<file path="config.mk">
export PLATFORM = asap7
export DESIGN_NAME = fxp_mult_pipe
export DESIGN_NICKNAME = d
export VERILOG_FILES = /design/src/rtl/fxp_mult_pipe.sv
export SDC_FILE = /design/constraint.sdc
export NUM_CORES = 1
export LEC_CHECK = 0
export BUFFER_PORTS_ARGS = -buffer_cell BUFx4_ASAP7_75t_R
export CELL_PAD_IN_SITES_DETAIL_PLACEMENT = 0
export CELL_PAD_IN_SITES_GLOBAL_PLACEMENT = 1
export CORE_MARGIN = 1
export CORE_UTILIZATION = 25
export CORNER = BC
export CTS_CLUSTER_DIAMETER = 20
export DETAILED_ROUTE_END_ITERATION = 12
export PLACE_DENSITY_LB_ADDON = 0.2
export SLEW_MARGIN = 30
export SYNTH_ARGS = -nofsm -noshare
export SYNTH_HDL_FRONTEND = slang
export SYNTH_SLANG_ARGS = --single-unit
export TNS_END_PERCENT = 30
</file>
<file path="constraint.sdc">
# times in ps, capacitances in fF
create_clock -name clk -period 860 [get_ports clk]
set_input_delay 86 -clock clk [delete_from_list [all_inputs] [get_ports clk]]
set_output_delay 86 -clock clk [all_outputs]
set_load 2 [all_outputs]
</file>
<file path="src/rtl/fxp_mult_pipe.sv">
// Signed fixed-point multiplier, three-stage valid/ready pipeline.
// Returns the exact product and a rounded, saturated rescale to the operand Q-format.
module fxp_mult_pipe #(
  parameter int WIDTH = 16,
  parameter int FRAC  = 11
) (
  input  logic                 clk,
  input  logic                 reset,
  input  logic                 in_valid,
  output logic                 in_ready,
  input  logic [WIDTH-1:0]     a_in,
  input  logic [WIDTH-1:0]     b_in,
  output logic                 out_valid,
  input  logic                 out_ready,
  output logic [2*WIDTH-1:0]   y_full,
  output logic [WIDTH-1:0]     y_q,
  output logic                 sat
);

  localparam int PW = 2 * WIDTH;
  localparam logic [PW:0] ROUND_K = (PW+1)'(1) << (FRAC - 1);
  localparam logic [WIDTH-1:0] Q_MAX = {1'b0, {(WIDTH-1){1'b1}}};
  localparam logic [WIDTH-1:0] Q_MIN = {1'b1, {(WIDTH-1){1'b0}}};

  logic v1_q, v2_q, v3_q;
  logic en1, en2, en3;
  logic [WIDTH-1:0] a1_q, b1_q;
  logic [PW-1:0] prod2_q, prod2_d;
  logic [PW-1:0] yFull_q;
  logic [WIDTH-1:0] yQ_q, yQ_d;
  logic sat_q, sat_d;

  logic [PW-1:0] a1Ext, b1Ext;
  logic [PW:0] prodRnd;
  logic signed [PW:0] rShift;
  logic [PW-WIDTH+1:0] rHigh;

  // Each stage advances when it is empty or the stage after it advances,
  // so bubbles are squeezed out even while the consumer stalls.
  assign en3 = !v3_q | out_ready;
  assign en2 = !v2_q | en3;
  assign en1 = !v1_q | en2;
  assign in_ready = en1;

  assign out_valid = v3_q;
  assign y_full    = yFull_q;
  assign y_q       = yQ_q;
  assign sat       = sat_q;

  // Sign-extending before a same-width multiply keeps the low 2*WIDTH bits exact,
  // including the most-negative squared corner.
  always_comb begin
    a1Ext   = {{WIDTH{a1_q[WIDTH-1]}}, a1_q};
    b1Ext   = {{WIDTH{b1_q[WIDTH-1]}}, b1_q};
    prod2_d = a1Ext * b1Ext;
  end

  // One guard bit above the product absorbs the rounding increment; the result
  // fits y_q only when every bit from WIDTH-1 upward equals the sign.
  always_comb begin
    prodRnd = {prod2_q[PW-1], prod2_q} + ROUND_K;
    rShift  = $signed(prodRnd) >>> FRAC;
    rHigh   = rShift[PW:WIDTH-1];
    yQ_d    = rShift[WIDTH-1:0];
    sat_d   = 1'b0;
    if (!((&rHigh) || !(|rHigh))) begin
      sat_d = 1'b1;
      yQ_d  = rShift[PW] ? Q_MIN : Q_MAX;
    end
  end

  always_ff @(posedge clk or negedge reset) begin
    if (!reset) begin
      v1_q    <= 1'b0;
      v2_q    <= 1'b0;
      v3_q    <= 1'b0;
      a1_q    <= '0;
      b1_q    <= '0;
      prod2_q <= '0;
      yFull_q <= '0;
      yQ_q    <= '0;
      sat_q   <= 1'b0;
    end else begin
      if (en1) begin
        v1_q <= in_valid & en1;
        a1_q <= a_in;
        b1_q <= b_in;
      end
      if (en2) begin
        v2_q    <= v1_q;
        prod2_q <= prod2_d;
      end
      if (en3) begin
        v3_q    <= v2_q;
        yFull_q <= prod2_q;
        yQ_q    <= yQ_d;
        sat_q   <= sat_d;
      end
    end
  end

endmodule

</file>
==> results of run 1 <==
[critical path: cells and delay by family (launching register included)]
family                   cells  cell delay [ps]
AND/OR/NAND/NOR              4               91
buffers and inverters        5              115
adder cells (fa/ha/maj)      5              281
flip-flops                   1               39
AO/OA/AOI/OAI                6              138
XOR/XNOR                     2               52
[cell usage after synthesis (all sizes together)]
cell,count,area share
OA22,9,0.0060
AND2,29,0.012
NAND2,71,0.029
NOR3,2,0.0015
AND3,17,0.0069
OR5,4,0.0021
DFFASRHQN,116,0.20
AND4,6,0.0028
TIEHI,1,0.00020
NAND3,4,0.0030
AOI21,8,0.0043
OA222,1,0.00081
OAI21,14,0.0075
BUF,100,0.034
OAI22,1,0.00067
NOR2,303,0.12
AO22,1,0.00060
XOR2,63,0.047
OR3,45,0.018
OR2,53,0.021
OA31,2,0.0020
OR4,10,0.0047
AO221,3,0.0020
FA,234,0.22
INV,436,0.088
OA211,10,0.0054
MAJ,43,0.026
OA21,80,0.038
AO31,3,0.0032
AO21,77,0.031
AOI22,1,0.00067
XNOR2,75,0.055
AO32,3,0.0016
[cell type report]
cell class              instances  area [sq um]
flip-flops and latches        116          44.0
tie cells                     116          5.07
inverters                     436          19.1
multi-input cells            1172           146
clock inverters                12          1.76
repair buffers                115          11.3
fillers                      4172           617
well taps                     271          7.90
clock buffers                  19          5.72
[registers in the layout, indices dropped and copies added, names as in the netlist]
name       flops
out_valid      1
y_full        32
y_q           16
sat            1
v1_q           1
v2_q           1
b1_q          16
a1_q          16
prod2_q       32
[worst paths after layout]
path / slack (ps) / start / endpoint / cells past startpoint
min in group clk: 26 / v1_q$_DFFE_PN0P_ / v2_q$_DFFE_PN0P_ / 1
hold / removal: 22 / reset / y_full[1]$_DFFE_PN0P_ / 1
setup reg to reg: 130 / b1_q[3]$_DFFE_PN0P_ / prod2_q[27]$_DFFE_PN0P_ / 22
max in group asynchronous: 670 / reset / a1_q[0]$_DFFE_PN0P_ / 2
hold reg to reg: 26 / v1_q$_DFFE_PN0P_ / v2_q$_DFFE_PN0P_ / 1
setup / recovery: 130 / b1_q[3]$_DFFE_PN0P_ / prod2_q[27]$_DFFE_PN0P_ / 22
[kinds of logic (layout without fill, tap and decap cells)]
logic type	after synthesis	count (layout)	synth area share
other cells	1	116	0.000202
xor+xnor	138	138	0.102
flops	116	116	0.203
compound gates	213	213	0.104
buf+inv	536	582	0.122
fa+ha+maj	277	277	0.246
simple gates	544	544	0.223
[through the flow]
stage | instances | util | cell area [sq um]
after CTS | 2257 | 0.281 | 241
final | 2257 | 0.281 | 241
after global routing | 2257 | 0.281 | 241
after global placement | 2226 | 0.272 | 234
after floorplan | 1940 | - | 222
after detailed placement | 2226 | 0.272 | 234
[per-layer routing]
layer / track usage / part of all wire / wire length, microns
M6: 0 / 0 / 0
M7: 0 / 0 / 0
M3: 0.110 / 0.45 / 2190
M4: 0.0141 / 0.051 / 249
M2: 0.171 / 0.49 / 2420
M5: 0.00980 / 0.011 / 56
==> results.py, run 1 <==
metrics = {
    "setup_path": {
        "crit_type": "reg2reg",
        "cp_cell_sequence": "BUFx3, NOR2x1, FAx1, INVx1, XNOR2x2, AND3x1, NOR2x1, FAx1, INVx1, FAx1, INVx1, FAx1, INVx1, FAx1, OA211x2, AND4x1, OA31x2, OA21x2, OA211x2, OA21x2, XNOR2x2, AO21x1",
        "crit_top_cell": "FAx1",
        "worstPathArrival_ps": 783,
        "crit_required_ps": 914,
        "crit_path_start_kind": "register",
        "end_kind": "register",
        "crit_path_top_delay_cell": "FAx1",
        "slowest_delay_ps": 83,
        "critPathMaxFanout": 18,
    },
    "layout": {
        "antennaDiodeCount": 0,
        "layout_commonest_cell": "INVx1",
        "drive_above_1_share": 0.260,
        "layout_common_cells": "INVx1 (436), NOR2x1 (303), FAx1 (234), DFFASRHQNx1 (116), TIEHIx1 (116)",
        "nets": 2244,
        "syn_to_final_growth_pct": 11.2,
    },
    "floorplanning": {
        "design.die.area_sq_um": 990,
        "design.core.area_sq_um": 858,
        "io_pins": 87,
        "dieWidth_microns": 31.5,
        "initial_core_util": 0.253,
        "die_h_microns": 31.5,
        "fp-row-count": 108,
    },
    "timing": {
        "post-route-period-util": 0.848,
        "fmax_ghz": 1.37,
        "hold_ws_ps": 21.6,
        "grt_setup_unrepaired": "false",
        "setup_viol": 0,
        "finClkSkew_ps": 17.9,
        "timing.slew.headroom": 0.425,
        "hold_violations": 0,
        "slew_violations": 0,
        "tns_ps": 0,
        "fin_crit_ps": 730,
        "tightest_slew_ps": 184,
        "setup_ws_ps": 130,
    },
    "synth": {
        "ys_seq_elements": 116,
        "ys_types": 37,
        "syn_area_per_cell_sq_um": 0.119,
        "ys_warn_count": 1,
        "seq_area_frac_synth": 0.203,
        "syn_inst": 1825,
        "netlist_area_sq_um": 217,
    },
    "grt": {
        "grt_first_pass_wirelength_mm": 7.74,
        "grt_max_degree": 64,
        "gr-usage-all-layers": 0.0619,
        "overflow": 0,
        "grt_pass1_vias": 13400,
    },
    "cts": {
        "clkLatencyLatePin_ps": 73,
        "clockRootBuffer": "BUFx8",
        "clkSinkCount": 116,
        "cts_tree": "done",
        "cts_setup_buffers": 0,
        "hold_buffers": 0,
        "cts_resized": 0,
        "numCtsBuffers": 17,
        "cts_buffer_depth": 2,
        "cts_max_level": 4,
        "path_clk_slew_ps": 11,
    },
    "placed_design": {
        "portBuffers": 86,
        "pre_cts_slack_ps": 122,
        "dp_hpwl_mm": 4.00,
        "place.gp.congestion": 0.555,
    },
    "drt": {
        "drt_iter0_drc": 338,
        "vias_per_cell": 6.23,
        "dr_total_vias": 14100,
        "dr.pass1.iters": 4,
        "wl_per_cell_microns": 2.18,
        "drc": 0,
        "drtAntennaViolNets": 0,
        "wl_mm": 4.92,
    },
    "worst_hold_path": {
        "hold_path_class": "in2async",
    },
    "status": {
        "outcome": "complete, no violations",
    },
    "job": {
        "cap_violations": 0,
    },
}
Power of run 1 is not shown: default switching activity piles up to over one toggle a cycle in this logic, so the estimate is an artifact.
==> inputs of run 2 (changes only) <==
Settings changed: ABC_AREA set to 1.
Clock period 860 ps to 670 ps, I/O delays scaled along.
==> run 2 against run 1 <==
Compared with the run above:
- final cell count is 3.6% higher
- global-route usage increased by 0.47 points
- worst hold slack worse by 0.49 ps
- area after synthesis is 0.89% higher
- fmax is 16% higher
- register-to-register slack lost 91 ps
- first-iteration DRC count is 6.5% lower
- wire length increased by 6.9%
- highest routed layer unchanged
==> results.py, run 2 <==
metrics = {
    "status": {
        "outcome": "complete, no violations",
    },
    "timing": {
        "slew_violations": 0,
        "fin_crit_ps": 630,
        "finClkSkew_ps": 8.10,
        "timing.slew.headroom": 0.398,
        "hold_violations": 0,
        "tightest_slew_ps": 193,
        "grt_setup_unrepaired": "false",
        "fmax_ghz": 1.59,
        "post-route-period-util": 0.941,
        "setup_viol": 0,
    },
    "drt": {
        "wl_mm": 5.26,
        "vias_per_cell": 6.00,
        "dr_total_vias": 14000,
        "drtAntennaViolNets": 0,
        "drt_iter0_drc": 316,
        "wl_per_cell_microns": 2.25,
        "drc": 0,
        "dr.pass1.iters": 4,
    },
    "synth": {
        "yosysTopAreaCell": "FAx1",
        "post_synth_main_area_contributors": "FAx1 (22%), DFFASRHQNx1 (20%), NOR2x1 (14%)",
        "netlist_area_sq_um": 219,
        "seq_area_frac_synth": 0.201,
        "ys_seq_elements": 116,
        "yosysTopAreaCellShare": 0.218,
        "synthFlopType": "DFFASRHQNx1",
        "async_flop_share": 1.00,
        "yosysMostFrequentCell": "INVx1",
        "ys_warn_count": 1,
        "syn_area_per_cell_sq_um": 0.117,
        "syn_inst": 1872,
        "ys_types": 44,
        "synth_top_cells_by_count": "INVx1 (500), NOR2x1 (338), FAx1 (234)",
    },
    "layout": {
        "layout_commonest_cell": "INVx1",
        "final_area_sq_um": 246,
        "layout_common_cells": "INVx1 (500), NOR2x1 (337), FAx1 (234), XOR2x2 (129), AO21x1 (121)",
        "drive_above_1_share": 0.226,
        "antennaDiodeCount": 0,
        "nets": 2323,
        "syn_to_final_growth_pct": 12.3,
    },
    "cts": {
        "path_clk_slew_ps": 14,
        "hold_buffers": 0,
        "cts_max_level": 4,
        "cts_buffer_depth": 2,
        "clockRootBuffer": "BUFx8",
        "numCtsBuffers": 17,
        "clkLatencyLatePin_ps": 64,
        "clkSinkCount": 116,
        "cts_tree": "done",
    },
    "setup_path": {
        "crit_required_ps": 713,
        "r2r_cells": 20,
        "critPathMaxFanout": 9,
        "end_kind": "register",
        "crit_path_start_kind": "register",
        "worstPathArrival_ps": 673,
        "crit_type": "reg2reg",
    },
    "placed_design": {
        "dpl_cell_area_sq_um": 238,
        "portBuffers": 86,
        "place.gp.congestion": 0.569,
        "dp_hpwl_mm": 4.43,
    },
    "grt": {
        "grt_first_pass_wirelength_mm": 8.17,
        "overflow": 0,
        "grt_pass1_vias": 13700,
        "gr-usage-all-layers": 0.0667,
        "grt_max_degree": 81,
    },
    "floorplanning": {
        "fp-row-count": 109,
        "design.core.area_sq_um": 869,
        "die_h_microns": 31.6,
        "io_pins": 87,
        "initial_core_util": 0.252,
        "design.die.area_sq_um": 998,
        "dieWidth_microns": 31.6,
    },
    "job": {
        "cap_violations": 0,
    },
    "worst_hold_path": {
        "holdPathStages": 2,
        "hold_path_class": "in2reg",
    },
}
run 2: changes by cell type after synthesis, moves of 32 or more:
cell	delta
AND2x2	+79
AO21x1	+44
INVx1	+64
MAJx2	-38
NAND2x1	-32
NOR2x1	+35
OA21x2	-70
OR2x2	-48
OR3x1	-44
XNOR2x2	-67
XOR2x2	+66
run 2: worst max-delay path, cell delays in order (launching register included):
cell,delay (ps)
DFFASRHQNx1,75
NOR2x1,40
FAx1,60
XOR2x2,34
XOR2x2,27
FAx1,38
INVx1,12
FAx1,31
INVx1,15
FAx1,31
INVx1,15
FAx1,65
XOR2x2,42
AND2x2,18
AND2x2,17
INVx1,6
OA211x2,24
AOI21x1,17
NOR2x1,13
XOR2x1,19
AOI21x1,9
run 2: final cells by class:
type	instances	area (sq um)
Timing Repair Buffer	139	13.9
Multi-Input combinational cell	1160	146
Tie cell	116	5.07
Clock inverter	9	0.758
Inverter	503	22.0
Sequential cell	116	44.0
Tap cell	273	7.96
Fill cell	4251	623
Clock buffer	23	6.53
run 2: layer usage:
layer	up-vias	track usage	wire length, microns
M6	0	0	0
M5	0	0.0101	66
M2	8397	0.170	2420
M4	48	0.0183	276
M3	455	0.127	2490
M1	5142	-	-
M7	-	0	0
run 2: through the flow:
| step | util | cells | TNS, ps | hold WS (ps) | setup WS (ps) |
|---|---|---|---|---|---|
| after floorplan | - | 1987 | 0 | 37.5 | 91.7 |
| after global placement | 0.274 | 2305 | 0 | 39.7 | 5.62 |
| after detailed placement | 0.274 | 2305 | -0.649 | 39.9 | -0.649 |
| after CTS | 0.283 | 2339 | 0 | 16.2 | 33.7 |
| after global routing | 0.283 | 2339 | 0 | 17.1 | 6.18 |
| final | 0.283 | 2339 | 0 | 21.2 | 39.6 |
run 2: worst paths after layout:
kind,startpoint,endpoint,slack [ps]
min in group asynchronous,reset,y_full[26]$_DFFE_PN0P_,30
min reg2reg,prod2_q[6]$_DFFE_PN0P_,prod2_q[6]$_DFFE_PN0P_,40
max reg2reg,a1_q[15]$_DFFE_PN0P_,prod2_q[24]$_DFFE_PN0P_,40
max in group asynchronous,reset,prod2_q[24]$_DFFE_PN0P_,518
max,a1_q[15]$_DFFE_PN0P_,prod2_q[24]$_DFFE_PN0P_,40
min,b_in[13],b1_q[13]$_DFFE_PN0P_,21
run 2: repair_timing:
action,4_1_cts,5_1_grt
setup buffers,2,0
resized for setup,0,0
endpoints found under the setup margin,2,0
run 2: logic make-up after synthesis:
family	count (synthesis)	synth area share
AND/OR/NAND/NOR	541	0.226
flip-flops	116	0.201
other	1	0.000200
AO/OA/AOI/OAI	239	0.114
adder cells (fa/ha/maj)	239	0.221
buffers and inverters	595	0.134
XOR/XNOR	141	0.104
Power of run 2 is left out for the same reason.
==> inputs of run 3 (changes only) <==
Settings changed: PLACE_DENSITY_LB_ADDON 0.2 to 0.1.
==> run 3 against run 2 <==
Compared with the run above:
- non-clock buffer count is 6 higher
- worst setup slack better by 3.9 ps
- wire length is 4.8% higher
- flip-flop and latch count stayed put
- critical path depth is 2 higher
- critical path type unchanged
- highest routed layer unchanged
==> results.py, run 3 (synthesized netlist as in run 2, its figures left out) <==
metrics = {
    "grt": {
        "grt_pass1_vias": 13500,
        "grt_max_degree": 77,
        "overflow": 0,
        "grt_first_pass_wirelength_mm": 8.43,
        "gr-usage-all-layers": 0.0695,
    },
    "cts": {
        "cts_resized": 0,
        "numCtsBuffers": 17,
        "cts_tree": "done",
        "clkSinkCount": 116,
        "clkLatencyLatePin_ps": 64,
        "clockRootBuffer": "BUFx8",
        "path_clk_slew_ps": 10,
        "cts_buffer_depth": 2,
        "cts_max_level": 4,
    },
    "drt": {
        "drc": 0,
        "wl_per_cell_microns": 2.35,
        "dr.pass1.iters": 4,
        "dr_total_vias": 14100,
        "wl_mm": 5.51,
        "vias_per_cell": 6.02,
        "drt_iter0_drc": 430,
        "drtAntennaViolNets": 0,
    },
    "layout": {
        "layout_common_cells": "INVx1 (500), NOR2x1 (337), FAx1 (234), XOR2x2 (129), AO21x1 (121)",
        "multiInputGateArea_sq_um": 146,
        "final_area_sq_um": 246,
        "drive_above_1_share": 0.228,
        "antennaDiodeCount": 0,
        "syn_to_final_growth_pct": 12.4,
        "fillers": 4335,
        "layout_commonest_cell": "INVx1",
        "regArea_sq_um": 44.0,
        "nets": 2329,
    },
    "floorplanning": {
        "design.die.area_sq_um": 998,
        "initial_core_util": 0.252,
        "fp-row-count": 109,
        "die_h_microns": 31.6,
        "dieWidth_microns": 31.6,
        "design.core.area_sq_um": 869,
        "io_pins": 87,
    },
    "timing": {
        "timing.slew.headroom": 0.248,
        "finClkSkew_ps": 8.43,
        "post-route-period-util": 0.935,
        "tightest_slew_ps": 241,
        "fmax_ghz": 1.60,
        "grt_setup_unrepaired": "false",
        "tns_ps": 0,
        "slew_violations": 0,
        "hold_violations": 0,
        "fin_crit_ps": 627,
        "setup_viol": 0,
    },
    "setup_path": {
        "crit_type": "reg2reg",
        "critPathMaxFanout": 11,
        "crit_required_ps": 712,
        "end_kind": "register",
        "crit_path_start_kind": "register",
        "worstPathArrival_ps": 669,
    },
    "placed_design": {
        "dp_hpwl_mm": 4.66,
        "place.gp.congestion": 0.573,
        "portBuffers": 86,
        "dpl_cell_area_sq_um": 238,
    },
    "job": {
        "cap_violations": 0,
    },
    "worst_hold_path": {
        "hold_path_class": "in2async",
    },
    "status": {
        "outcome": "complete, no violations",
    },
}
[run 3: changes by cell type in the layout (fill, tap and decap cells not counted)]
cell / previous run / this run
BUFx12: 3 / 2
BUFx16f: 16 / 17
BUFx2: 0 / 1
BUFx3: 45 / 53
BUFx6f: 8 / 5
BUFx8: 4 / 1
INVx4: 3 / 0
INVx5: 2 / 8
[run 3: routing by layer]
layer  wire, microns  track usage  up-vias
M1                 -            -     5155
M2              2590        0.180     8418
M3              2560        0.130      483
M4               281       0.0149       58
M5                79       0.0144        0
M6                 0            0        0
M7                 0            0        -
[run 3: cell type report]
class / instances / area share
flip-flops and latches: 116 / 0.179
well taps: 273 / 0.0324
inverters: 503 / 0.0896
clock buffers: 20 / 0.0238
clock inverters: 12 / 0.00450
tie cells: 116 / 0.0206
repair buffers: 145 / 0.0588
multi-input cells: 1160 / 0.592
[run 3: path summary, 6_finish.rpt]
| path | start | to | slack [ps] | cells past startpoint |
|---|---|---|---|---|
| worst max-delay path | a1_q[7]$_DFFE_PN0P_ | prod2_q[24]$_DFFE_PN0P_ | 43 | 22 |
| worst min-delay path | reset | y_full[25]$_DFFE_PN0P_ | 10 | 1 |
| min in group clk | a_in[4] | a1_q[4]$_DFFE_PN0P_ | 21 | 2 |
| worst min register to register | prod2_q[5]$_DFFE_PN0P_ | prod2_q[5]$_DFFE_PN0P_ | 40 | 1 |
| worst max register to register | a1_q[7]$_DFFE_PN0P_ | prod2_q[24]$_DFFE_PN0P_ | 43 | 22 |
| max in group asynchronous | reset | prod2_q[7]$_DFFE_PN0P_ | 544 | 2 |
[run 3: timing repair]
action	in CTS	in global routing
endpoints found under the setup margin	0	16
hold buffers	0	0
setup buffers	0	4
[run 3: through the flow]
stage | utilization | worst slack [ps] | hold slack, ps | cells
global placement | 0.274 | 5.15 | 39.8 | 2308
floorplan | - | 91.7 | 37.5 | 1987
detailed placement | 0.274 | 2.34 | 40.2 | 2308
global route | 0.283 | 13.5 | 4.54 | 2345
finish | 0.283 | 43.4 | 10.2 | 2345
CTS | 0.282 | 4.17 | 5.04 | 2340
[run 3: critical path, cell delays in order, from the launching register on]
cell and delay, ps:
DFFASRHQNx1 82, BUFx3 37, NOR2x1 14, FAx1 36, INVx1 16, FAx1 31
INVx1 14, FAx1 40, INVx1 14, FAx1 46, INVx1 20, FAx1 33
INVx1 14, FAx1 52, XOR2x2 39, AO21x1 19, INVx1 9, AOI21x1 13
NAND3x1 13, AOI21x1 18, NOR2x1 13, XOR2x1 19, AOI21x1 9
Power of run 3 is left out for the same reason.
